### src/rtl/emmc_pkg.sv
// ---------------------------------------------------------------------------
// emmc_pkg
// Shared definitions for the eMMC command-response receiver:
//   - state_t      : receiver state encoding
//   - FRAME_BITS   : response frame length (48)
//   - CRC_FIRST    : first frame bit that is not covered by the CRC (40)
//   - END_BIT      : index of the end bit (47)
//   - CRC7_POLY    : x^7 + x^3 + 1, low 7 coefficients
//   - crc7_step()  : one serial CRC7 update
// ---------------------------------------------------------------------------
package emmc_pkg;

   typedef enum logic [1:0] {
      IDLE       = 2'd0,
      WAIT_START = 2'd1,
      RECV       = 2'd2
   } state_t;

   localparam int         FRAME_BITS = 48;
   localparam int         CRC_FIRST  = 40;
   localparam int         END_BIT    = 47;
   localparam logic [6:0] CRC7_POLY  = 7'h09;

   // Shift left by one; when the feedback bit is set, fold in the polynomial.
   // This gives c[3] = fb ^ c[2] and c[0] = fb, all other bits plain shift.
   function automatic logic [6:0] crc7_step(input logic [6:0] c, input logic d);
      logic fb;
      fb = d ^ c[6];
      return {c[5:0], 1'b0} ^ (fb ? CRC7_POLY : 7'h00);
   endfunction

endpackage

### src/rtl/emmc_crc7_acc.sv
// ---------------------------------------------------------------------------
// emmc_crc7_acc
// Serial CRC7 accumulator (x^7 + x^3 + 1, initial value 0).
// Ports:
//   clk  - clock
//   rstn - asynchronous active-low reset, clears the CRC
//   clr  - synchronous clear (takes priority over en)
//   en   - fold din into the CRC on this edge
//   din  - serial data bit
//   crc  - current CRC value
// ---------------------------------------------------------------------------
module emmc_crc7_acc
   import emmc_pkg::*;
(
   input  logic       clk,
   input  logic       rstn,
   input  logic       clr,
   input  logic       en,
   input  logic       din,
   output logic [6:0] crc
);

   // NOTE: sequential state is written with non-blocking assignments only, so
   // every register sees the pre-edge value of every other register.
   always_ff @(posedge clk or negedge rstn) begin
      if (!rstn) begin
         crc <= 7'h00;
      end else if (clr) begin
         crc <= 7'h00;
      end else if (en) begin
         crc <= crc7_step(crc, din);
      end
   end

endmodule

### src/rtl/emmc_resp_rx.sv
// ---------------------------------------------------------------------------
// emmc_resp_rx
// Receives one 48-bit eMMC response frame from the serial CMD line after each
// start request, checks CRC7, end bit and transmission bit, and presents the
// decoded fields with a one-cycle resp_valid pulse.
// Parameters:
//   TIMEOUT_CYCLES - max cycles waiting for the start bit
//   EXPECT_TX      - required value of the transmission bit (frame bit 1)
// Ports:
//   clk, rstn      - clock, asynchronous active-low reset
//   start          - arm reception (only honoured in IDLE)
//   cmd_in         - serial CMD line, synchronous to clk
//   busy           - state is not IDLE
//   resp_valid     - one-cycle pulse, frame complete
//   resp_index     - frame bits 2..7
//   resp_arg       - frame bits 8..39
//   resp_crc       - received CRC, frame bits 40..46
//   crc_err        - received CRC differs from computed CRC
//   frame_err      - end bit is 0 or transmission bit != EXPECT_TX
//   timeout        - one-cycle pulse, wait for the start bit expired
// ---------------------------------------------------------------------------
module emmc_resp_rx
   import emmc_pkg::*;
#(
   parameter int   TIMEOUT_CYCLES = 64,
   parameter logic EXPECT_TX      = 1'b0
) (
   input  logic        clk,
   input  logic        rstn,
   input  logic        start,
   input  logic        cmd_in,
   output logic        busy,
   output logic        resp_valid,
   output logic [5:0]  resp_index,
   output logic [31:0] resp_arg,
   output logic [6:0]  resp_crc,
   output logic        crc_err,
   output logic        frame_err,
   output logic        timeout
);

   localparam int TO_W    = $clog2(TIMEOUT_CYCLES + 1);
   localparam int CNT_W   = $clog2(FRAME_BITS);
   // Holds frame bits 1..46; bit k sits at index SHIFT_W-k once bit 46 is in.
   localparam int SHIFT_W = END_BIT - 1;

   state_t               state, state_nxt;
   logic [CNT_W-1:0]     bit_cnt;
   logic [TO_W-1:0]      to_cnt;
   logic [SHIFT_W-1:0]   shreg;
   logic [6:0]           crc_q;

   logic arm, start_bit, to_hit, last_bit, crc_en;

   assign arm       = (state == IDLE) && start;
   assign start_bit = (state == WAIT_START) && !cmd_in;
   assign to_hit    = (state == WAIT_START) && cmd_in &&
                      (to_cnt == TO_W'(TIMEOUT_CYCLES - 1));
   assign last_bit  = (state == RECV) && (bit_cnt == CNT_W'(END_BIT));
   // Start bit plus frame bits 1..39 feed the CRC; CRC and end bit do not.
   assign crc_en    = start_bit ||
                      ((state == RECV) && (bit_cnt < CNT_W'(CRC_FIRST)));

   emmc_crc7_acc u_crc (
      .clk  (clk),
      .rstn (rstn),
      .clr  (arm),
      .en   (crc_en),
      .din  (cmd_in),
      .crc  (crc_q)
   );

   // State register
   always_ff @(posedge clk or negedge rstn) begin
      if (!rstn) state <= IDLE;
      else       state <= state_nxt;
   end

   // Next-state logic
   // NOTE: a default assignment at the top of every combinational block keeps
   // each path assigned, so no latch is inferred.
   always_comb begin
      state_nxt = state;
      unique case (state)
         IDLE:       if (start) state_nxt = WAIT_START;
         WAIT_START: if (!cmd_in)     state_nxt = RECV;
                     else if (to_hit) state_nxt = IDLE;
         RECV:       if (last_bit) state_nxt = IDLE;
         default:    state_nxt = IDLE;
      endcase
   end

   // Outputs decoded from state
   always_comb begin
      busy = (state != IDLE);
   end

   // Counters and shift register
   // NOTE: the shift register is reset along with the control state even
   // though its contents are only consumed at the end bit; it is small, and a
   // defined value keeps reset behaviour identical across tools.
   always_ff @(posedge clk or negedge rstn) begin
      if (!rstn) begin
         to_cnt  <= '0;
         bit_cnt <= '0;
         shreg   <= '0;
      end else begin
         if (arm)
            to_cnt <= '0;
         else if ((state == WAIT_START) && cmd_in)
            to_cnt <= to_cnt + TO_W'(1);

         if (start_bit)
            bit_cnt <= CNT_W'(1);
         else if (state == RECV)
            bit_cnt <= bit_cnt + CNT_W'(1);

         if ((state == RECV) && !last_bit)
            shreg <= {shreg[SHIFT_W-2:0], cmd_in};
      end
   end

   // Result outputs: only written on the end-bit edge, so they hold the
   // previous frame for the whole of the next reception.
   always_ff @(posedge clk or negedge rstn) begin
      if (!rstn) begin
         resp_valid <= 1'b0;
         timeout    <= 1'b0;
         resp_index <= '0;
         resp_arg   <= '0;
         resp_crc   <= '0;
         crc_err    <= 1'b0;
         frame_err  <= 1'b0;
      end else begin
         resp_valid <= last_bit;
         timeout    <= to_hit;
         if (last_bit) begin
            resp_index <= shreg[SHIFT_W-2 -: 6];
            resp_arg   <= shreg[SHIFT_W-8 -: 32];
            resp_crc   <= shreg[6:0];
            crc_err    <= (crc_q != shreg[6:0]);
            frame_err  <= !cmd_in || (shreg[SHIFT_W-1] != EXPECT_TX);
         end
      end
   end

endmodule

### config.mk
export PLATFORM = asap7
export DESIGN_NAME = emmc_resp_rx
export DESIGN_NICKNAME = d
export VERILOG_FILES = /design/src/rtl/emmc_pkg.sv /design/src/rtl/emmc_crc7_acc.sv /design/src/rtl/emmc_resp_rx.sv
export SDC_FILE = /design/constraint.sdc
export NUM_CORES = 1
export LEC_CHECK = 0
export BUFFER_PORTS_ARGS = -buffer_cell BUFx4_ASAP7_75t_R
export CAP_MARGIN = 10
export CORE_ASPECT_RATIO = 1.4
export CORE_UTILIZATION = 55
export CORNER = BC
export CTS_CLUSTER_DIAMETER = 20
export DETAILED_ROUTE_END_ITERATION = 16
export HOLD_SLACK_MARGIN = 12.0
export PLACE_DENSITY = 0.86
export SLEW_MARGIN = 20
export SYNTH_ARGS = -nofsm -noshare
export SYNTH_HDL_FRONTEND = slang
export SYNTH_SLANG_ARGS = --single-unit
export TNS_END_PERCENT = 100
### constraint.sdc
# times in ps, capacitances in fF
create_clock -name clk -period 270 [get_ports clk]
set_input_delay 13.5 -clock clk [delete_from_list [all_inputs] [get_ports clk]]
set_output_delay 13.5 -clock clk [all_outputs]
set_load 2 [all_outputs]
==> run_results.csv, run 1 <==
group,metric,value,unit
finish,layout.nets,675,
drt,via_count,4932,
grt,grtUsageTotal,0.0882,
finish,design_area,96.1,µm²
placed_design,io_buffer_count,53,
power,finalPower,0.00157,W
power,power_frac_comb,0.119,
power,p_int,0.00117,W
flow_run,drv_cap,0,
min_path,worstHoldPathType,"primary input to asynchronous set/reset pin",
drt,antenna_left,0,
clocking,cts_tree,"done",
power,netSwitchingFraction,0.254,
die,initial_utilization,0.556,
yosys,yosys_warnings,1,
yosys,syn_inst,489,
grt,grt_pass1_vias,4774,
critical_path,worstPathRequired,316,ps
yosys,synth_area,78.5,µm²
sta,max_freq,4180,MHz
clocking,cts_inserted_buffers,17,
drt,route.detailed.drc,0,
die,die_w,12.1,µm
drt,drt-wirelength-per-cell,1.67,µm
finish,num-fill-cells,614,
die,rows,52,
clocking,clock_latency,61,ps
die,chipHeight,16.1,µm
sta,rsz0062_at_grt,"false",
critical_path,crit_fanout,39,
critical_path,path_class,"flop to flop",
sta,slew_headroom,0.596,
die,die-area,195,µm²
finish,syn_to_final_growth,22.5,%
die,io_pins,54,
critical_path,ff2ff_path_depth,6,
sta,finalCriticalPeriod,239,ps
die,core_area,141,µm²
yosys,synthDistinctLibCells,25,
power,pwr-share-clk,0.500,
critical_path,end_kind,"flop",
status,status,"finished, final reports clean",
clocking,root_buffer,"BUFx4",
drt,drt_pass1_iterations,4,
critical_path,arrival,285,ps
sta,clock_skew,4.18,ps
sta,fin_setup_tns,0,ps
finish,final_cell_mix,"117 x DFFASRHQNx1, 117 x TIEHIx1, 63 x NAND2x1",
placed_design,dpl_cell_area,90.0,µm²
power,leakagePower,46.6,nW
sta,hold_viol,0,
placed_design,globalplace.congestion,0.539,
clocking,cts.path.max_buffers,2,
clocking,path_clk_slew,10,ps
sta,fin_crit_sh,0.885,
grt,grt_max_degree,57,
placed_design,dp_hpwl,937,µm
yosys,ys_seq_area_frac,0.565,
sta,worstMarginPinSlew,129,ps
grt,grt_overflow_total,0,
clocking,ctsHtreeMaxLevel,4,
grt,grt_pass1_wl,2.23,mm
power,netSwitchingPower,0.000397,W
sta,finalMaxSlewViolations,0,
critical_path,r2r_slack,31,ps
yosys,syn_avg_cell_area,0.160,µm²
power,power_frac_seq,0.381,
drt,vias_per_cell,6.27,
power,ir_worst_vdd,8.89,mV
critical_path,worstSetupStartpointType,"flop",
finish,drive_gt1_frac,0.274,
clocking,cts.sinks,117,
yosys,synth.ff_latch_count,117,
sta,setup_viol,0,
drt,routed_wl,1.32,mm
drt,first_iter_violations,121,
power,p_per_area,16300,nW/µm²
finish,antenna_cells,0,
## final timing paths
kind,from,to
setup / recovery,bit_cnt[3],resp_arg[29]
hold / removal,rstn,resp_valid
setup reg to reg,bit_cnt[3],resp_arg[29]
hold reg to reg,shreg[45],shreg[45]
max in group asynchronous,rstn,resp_crc[4]
min in group clk,cmd_in,timeout
## routing by layer
metal / track usage / share of wire / wire length (µm)
M2: 0.176 / 0.30 / 398
M3: 0.198 / 0.57 / 753
M6: 0 / 0 / 0
M4: 0.0288 / 0.094 / 124
M7: 0 / 0 / 0
M5: 0.0257 / 0.030 / 39
## sequential cells by signal, summed over array words and instances (netlist names)
name        cells
shreg          46
resp_arg       32
resp_crc        7
to_cnt          7
u_crc.crc       7
bit_cnt         6
resp_index      6
state           2
crc_err         1
frame_err       1
resp_valid      1
timeout         1
## cells by family after synthesis
group | count (synthesis) | share of synthesized area
AO/OA/AOI/OAI | 115 | 0.161
other | 1 | 0.000558
flip-flops | 117 | 0.565
AND/OR/NAND/NOR | 156 | 0.176
XOR/XNOR | 10 | 0.0204
buffers and inverters | 90 | 0.0775
## repair_timing
item / in CTS / in global routing
setup buffers: 0 / 0
gates resized for setup: 0 / 0
hold endpoints to repair: 76 / 0
hold buffers: 10 / 0
## area by class of cell
type | instances | area, µm² | share of cell area
Clock buffer | 26 | 4.93 | 0.0513
Multi-Input combinational cell | 281 | 28.0 | 0.292
Clock inverter | 5 | 0.408 | 0.00425
Tap cell | 104 | 3.03 | 0.0316
Timing Repair Buffer | 76 | 7.51 | 0.0781
Sequential cell | 117 | 44.4 | 0.461
Inverter | 61 | 2.73 | 0.0284
Tie cell | 117 | 5.12 | 0.0532
## metrics by stage
stage               utilization  hold slack, ps  worst slack, ps  instances
floorplan                     -           -3.40             52.6        605
global placement          0.639            21.7             43.8        746
detailed placement        0.639            21.3             40.2        746
CTS                       0.682            15.4             36.7        787
global route              0.682            13.8             25.8        787
finish                    0.682            13.3             31.0        787
## Yosys cell counts
cell / instances / area (µm²)
AND2x2: 5 / 0.437
AND3x1: 59 / 5.16
AO21x1: 5 / 0.437
AOI21x1: 49 / 5.72
BUFx12f: 5 / 1.31
BUFx2: 16 / 1.17
BUFx3: 5 / 0.437
BUFx6f: 3 / 0.437
DFFASRHQNx1: 117 / 44.4
INVx1: 59 / 2.58
INVx3: 2 / 0.146
NAND2x1: 64 / 5.60
NOR2x1: 6 / 0.525
OA211x2: 1 / 0.117
OA21x2: 53 / 5.41
OA31x2: 1 / 0.219
OAI21x1: 6 / 0.700
OR2x2: 6 / 0.525
OR3x1: 10 / 0.875
OR3x2: 1 / 0.102
OR4x1: 2 / 0.204
OR5x1: 3 / 0.350
TIEHIx1: 1 / 0.0437
XNOR2x2: 1 / 0.160
XOR2x2: 9 / 1.44
## critical path: stages (launching register included)
cell	delay (ps)
DFFASRHQNx1	57
OR4x1	34
OR3x1	30
OR3x2	32
INVx3	10
BUFx6f	24
OA21x2	24
## power groups by stage
stage | clock network [W] | registers [W] | logic [W]
CTS | 0.000784 | 0.000597 | 0.000186
global route | 0.000808 | 0.000599 | 0.000195
detailed placement | 0 | 0.000606 | 0.000182
floorplan | 0 | 0.000600 | 0.000135
finish | 0.000783 | 0.000597 | 0.000186
global placement | 0 | 0.000605 | 0.000180
(Power assumes the default switching activity.)
==> run 2: changes to the inputs <==
- GPL_ROUTABILITY_DRIVEN: unset -> 0
- SYNTH_HIERARCHICAL: unset -> 1
- SYNTH_MINIMUM_KEEP_SIZE: unset -> 0
==> run_results.csv, run 2 <==
group,metric,value,unit
status,status,"finished, final reports clean",
drt,via_count,5419,
sta,rsz0062_at_grt,"false",
die,rows,54,
finish,largest_register_ffs,46,
power,netSwitchingFraction,0.344,
clocking,path_clk_slew,11,ps
critical_path,r2r_slack,39,ps
power,finalPower,0.00214,W
finish,syn_to_final_growth,20.1,%
finish,layout.nets,717,
finish,multi_input_area,33.7,µm²
sta,slew_headroom,0.467,
yosys,synth_top_area_frac,0.511,
grt,grt_pass1_vias,5319,
drt,drt-wirelength-per-cell,1.78,µm
finish,antenna_cells,0,
sta,fin_setup_tns,0,ps
sta,holdWs,19.7,ps
power,power_frac_comb,0.307,
drt,drt_pass1_iterations,4,
finish,top_register,"shreg",
sta,finalCriticalPeriod,231,ps
clocking,cts.path.max_buffers,2,
finish,drive_gt1_frac,0.387,
placed_design,io_buffer_count,53,
yosys,yosysMostFrequentCell,"DFFASRHQNx1",
yosys,ys_seq_area_frac,0.511,
die,die_w,12.6,µm
sta,max_freq,4340,MHz
clocking,cts_tree,"done",
power,netSwitchingPower,0.000735,W
finish,top_regs,"shreg: 46 flops, resp_arg: 32 flops",
min_path,worstHoldPathType,"primary input to flop",
sta,hold_viol,0,
clocking,root_buffer,"BUFx4",
clocking,ctsHtreeMaxLevel,4,
critical_path,crit_slowest_cell,"DFFASRHQNx1",
placed_design,dp_cells,790,
clocking,cts.sinks,117,
critical_path,crit_fanout,35,
sta,fin_crit_sh,0.854,
critical_path,path_cells,"AND5x2 > BUFx3 > AO211x2 > OA21x2",
yosys,synth_commonest_cells,"117 x DFFASRHQNx1, 112 x INVx1, 91 x OA21x2",
yosys,synth.ff_latch_count,117,
die,chipHeight,16.9,µm
yosys,synthDistinctLibCells,31,
critical_path,worstSetupStartpointType,"flop",
min_path,whs_path_depth,6,
grt,grt_pass1_wl,2.54,mm
drt,vias_per_cell,6.50,
die,die-area,213,µm²
clocking,cts_inserted_buffers,17,
yosys,synthArstFlopShare,1.00,
drt,route.detailed.drc,0,
power,ir_worst_vdd,7.84,mV
yosys,ys.flop_type,"DFFASRHQNx1",
yosys,syn_avg_cell_area,0.161,µm²
yosys,yosysTopAreaCell,"DFFASRHQNx1",
drt,routed_wl,1.49,mm
placed_design,dp_hpwl,1.02,mm
yosys,syn_inst,539,
power,p_per_area,20500,nW/µm²
critical_path,r2r_start,"state[0]",
drt,antenna_left,0,
sta,clock_skew,4.29,ps
die,core_area,154,µm²
clocking,clock_latency,61,ps
power,power_frac_seq,0.346,
clocking,postCtsSetupRepairBufs,0,
finish,regArea,44.4,µm²
finish,final_cell_mix,"117 x DFFASRHQNx1, 117 x TIEHIx1, 112 x INVx1",
sta,worstMarginPinSlew,171,ps
min_path,min_to,"to_cnt[3]",
critical_path,worstPathRequired,316,ps
power,p_int,0.00140,W
yosys,synth_area_leaders,"DFFASRHQNx1 51%, AO211x2 12%, OA21x2 11%",
finish,fin_cells,834,
critical_path,end_kind,"flop",
critical_path,slowest_delay,66,ps
critical_path,ff2ff_path_depth,4,
drt,first_iter_violations,156,
sta,finalMaxSlewViolations,0,
critical_path,path_class,"flop to flop",
die,io_pins,54,
min_path,holdCritStartpoint,"cmd_in",
power,leakagePower,53.6,nW
yosys,yosys_warnings,33,
grt,grt_max_degree,48,
finish,num-fill-cells,683,
flow_run,drv_cap,0,
critical_path,arrival,276,ps
power,pwr-share-clk,0.347,
sta,setup_viol,0,
critical_path,timing.rr.end,"shreg[15]",
yosys,synth_area,86.9,µm²
grt,grtUsageTotal,0.0907,
die,initial_utilization,0.563,
critical_path,crit_buf_inv,1,
critical_path,path_delay_family,"flip-flops",
clocking,cts_resized,0,
grt,grt_overflow_total,0,
## run 2: cell count changes in the layout (fill, tap and decap cells not counted), moves of 8 or more
| cell | previous run | this run |
|---|---|---|
| AND3x1 | 59 | 11 |
| AO211x2 | 0 | 46 |
| AO21x1 | 5 | 49 |
| AOI21x1 | 49 | 4 |
| INVx1 | 59 | 112 |
| NAND2x1 | 63 | 11 |
| OA21x2 | 53 | 91 |
| OR3x1 | 10 | 2 |
## run 2: repair_timing
| item | CTS | global route |
|---|---|---|
| hold buffers | 12 | 0 |
| setup endpoints to repair | 0 | 0 |
| endpoints found under the hold margin | 61 | 0 |
## run 2: worst max-delay path by stage
stage          depth (start not counted)     start  slack, ps           end
2_1_floorplan                          8  state[1]         76  u_crc/crc[3]
3_3_place_gp                           4  state[0]         52      shreg[9]
3_5_place_dp                           4  state[0]         49      shreg[9]
4_1_cts                                4  state[0]         44      shreg[2]
5_1_grt                                4  state[0]         37     shreg[11]
6_report                               4  state[0]         39     shreg[15]
## run 2: cell families after synthesis
logic type | Yosys count | synth area share
other | 2 | 0.00101
AND/OR/NAND/NOR | 47 | 0.0512
AO/OA/AOI/OAI | 205 | 0.307
flip-flops | 117 | 0.511
buffers and inverters | 153 | 0.102
XOR/XNOR | 15 | 0.0280
## run 2: routing by layer
metal | vias to the layer above | routed length (µm) | track usage
M5 | 0 | 39 | 0.0251
M6 | 0 | 0 | 0
M4 | 46 | 137 | 0.0240
M7 | - | 0 | 0
M2 | 3028 | 472 | 0.188
M3 | 349 | 839 | 0.203
M1 | 1996 | - | -
## run 2: area by class of cell
cell class,count,share of cell area
timing repair buffer,79,0.0742
inverter,114,0.0481
tie,117,0.0491
sequential,117,0.425
clock buffer,20,0.0379
multi-input combinational,267,0.323
clock inverter,12,0.0126
tap,108,0.0302
## run 2: power by group through the flow
stage	logic [W]	clock network (W)	registers, W
floorplan	0.000619	0	0.000732
global placement	0.000629	0	0.000747
detailed placement	0.000643	0	0.000750
CTS	0.000655	0.000745	0.000740
global route	0.000685	0.000771	0.000745
finish	0.000658	0.000743	0.000740
## run 2: through the flow
| step | util | setup slack, ps | area, µm² |
|---|---|---|---|
| floorplan | - | 75.9 | 91.9 |
| global placement | 0.636 | 51.8 | 98.2 |
| detailed placement | 0.636 | 49.0 | 98.2 |
| CTS | 0.676 | 44.5 | 104 |
| global route | 0.676 | 37.3 | 104 |
| finish | 0.676 | 39.4 | 104 |
## run 2: worst register-to-register path: cells and delay by family, from the launching register on
kind	cells	stage delay, ps
buf+inv	1	44
simple gates	1	48
compound gates	2	58
flops	1	66
==> run 3: changes to the inputs <==
- GPL_TIMING_DRIVEN: unset -> 0
==> run_results.csv, run 3 (synthesized netlist as in run 2, its figures left out) <==
group,metric,value,unit
sta,finalCriticalPeriod,216,ps
clocking,cts_resized,0,
drt,first_iter_violations,102,
clocking,postCtsSetupRepairBufs,0,
die,rows,54,
clocking,cts_inserted_buffers,17,
grt,grt_max_degree,116,
clocking,cts.sinks,117,
clocking,path_clk_slew,10,ps
min_path,worstHoldPathType,"primary input to asynchronous set/reset pin",
power,ir_worst_vdd,7.98,mV
sta,fin_crit_sh,0.800,
die,core_area,154,µm²
drt,drt-wirelength-per-cell,1.83,µm
grt,grt_pass1_wl,2.55,mm
die,chipHeight,16.9,µm
critical_path,path_class,"flop to flop",
drt,antenna_left,0,
die,die_w,12.6,µm
finish,fin_util,0.697,
finish,design_area,108,µm²
finish,drive_gt1_frac,0.404,
clocking,cts_tree,"done",
placed_design,dp_hpwl,1.10,mm
power,p_per_area,21200,nW/µm²
power,leakagePower,57.4,nW
sta,clock_skew,3.48,ps
sta,finalMaxSlewViolations,0,
critical_path,worstPathRequired,315,ps
critical_path,worstSetupStartpointType,"flop",
sta,max_freq,4630,MHz
clocking,root_buffer,"BUFx4",
sta,slew_headroom,0.727,
die,initial_utilization,0.563,
clocking,ctsHtreeMaxLevel,4,
finish,syn_to_final_growth,23.8,%
sta,fin_setup_tns,0,ps
clocking,cts.path.max_buffers,2,
flow_run,drv_cap,0,
grt,grt_overflow_total,0,
die,io_pins,54,
grt,grt_pass1_vias,5285,
finish,top_regs,"shreg: 46 flops, resp_arg: 32 flops",
placed_design,dpl_cell_area,100,µm²
critical_path,arrival,261,ps
drt,via_count,5461,
sta,setup_viol,0,
finish,layout.nets,743,
sta,worstMarginPinSlew,87.4,ps
die,die-area,213,µm²
finish,final_cell_mix,"117 x DFFASRHQNx1, 117 x TIEHIx1, 112 x INVx1",
drt,route.detailed.drc,0,
placed_design,io_buffer_count,53,
critical_path,end_kind,"flop",
sta,rsz0062_at_grt,"false",
drt,vias_per_cell,6.36,
clocking,clock_latency,61,ps
sta,hold_viol,0,
finish,top_register,"shreg",
power,finalPower,0.00228,W
critical_path,crit_fanout,10,
drt,drt_pass1_iterations,4,
status,status,"finished, final reports clean",
finish,antenna_cells,0,
finish,largest_register_ffs,46,
drt,routed_wl,1.57,mm
grt,grtUsageTotal,0.0921,
[run 3: cell count changes in the layout (fill, tap and decap cells not counted), sizes merged]
cell	previous run	this run
BUF	99	131
CKINVDC	1	0
INV	125	118
[run 3: final cells by class]
cell class / count / area, µm²
Tap cell: 108 / 3.15
Clock buffer: 26 / 5.29
Buffer: 39 / 3.88
Tie cell: 117 / 5.12
Sequential cell: 117 / 44.4
Timing Repair Buffer: 66 / 6.85
Fill cell: 659 / 46.8
Multi-Input combinational cell: 267 / 33.5
Inverter: 114 / 5.02
Clock inverter: 4 / 0.335
[run 3: what timing repair did]
| item | 4_1_cts | 5_1_grt |
|---|---|---|
| endpoints found under the setup margin | 0 | 0 |
| hold buffers | 7 | 4 |
| hold endpoints to repair | 131 | 27 |
[run 3: worst paths after layout]
| kind | slack (ps) | cells past startpoint | to | from |
|---|---|---|---|---|
| hold / removal | 15 | 6 | shreg[7] | rstn |
| max in group asynchronous | 147 | 8 | bit_cnt[1] | rstn |
| setup / recovery | 54 | 9 | u_crc/crc[6] | state[1] |
| setup reg to reg | 54 | 9 | u_crc/crc[6] | state[1] |
| hold reg to reg | 43 | 1 | frame_err | frame_err |
| min in group clk | 19 | 5 | shreg[0] | cmd_in |
[run 3: routing by layer]
metal	global-route usage	vias up	wire length, µm
M5	0.0264	0	44
M7	0	-	0
M2	0.192	3013	508
M1	-	2045	-
M6	0	0	0
M4	0.0229	55	124
M3	0.206	348	891
[run 3: power breakdown]
group / leakage, nW / internal [W] / switching [W]
sequential: 13.1 / 0.000664 / 0.0000681
clock: 5.28 / 0.000555 / 0.000272
combinational: 39.0 / 0.000346 / 0.000371
total: 57.4 / 0.00157 / 0.000711
[run 3: worst max-delay path, cell delays in order (launching register included)]
cell and delay [ps]:
DFFASRHQNx1 42, BUFx6f 18, INVx2 10, NAND2x1 20
BUFx2 32, OAI21x1 12, BUFx6f 18, BUFx12f 15
NAND2x1 7, OA211x2 21
[run 3: metrics by stage]
step	setup WS, ps	hold WS, ps	instances
2_1_floorplan	75.9	-3.40	654
3_3_place_gp	63.4	41.6	815
3_5_place_dp	62.4	41.9	815
4_1_cts	58.0	12.6	852
5_1_grt	51.8	15.8	858
6_report	54.1	15.5	858
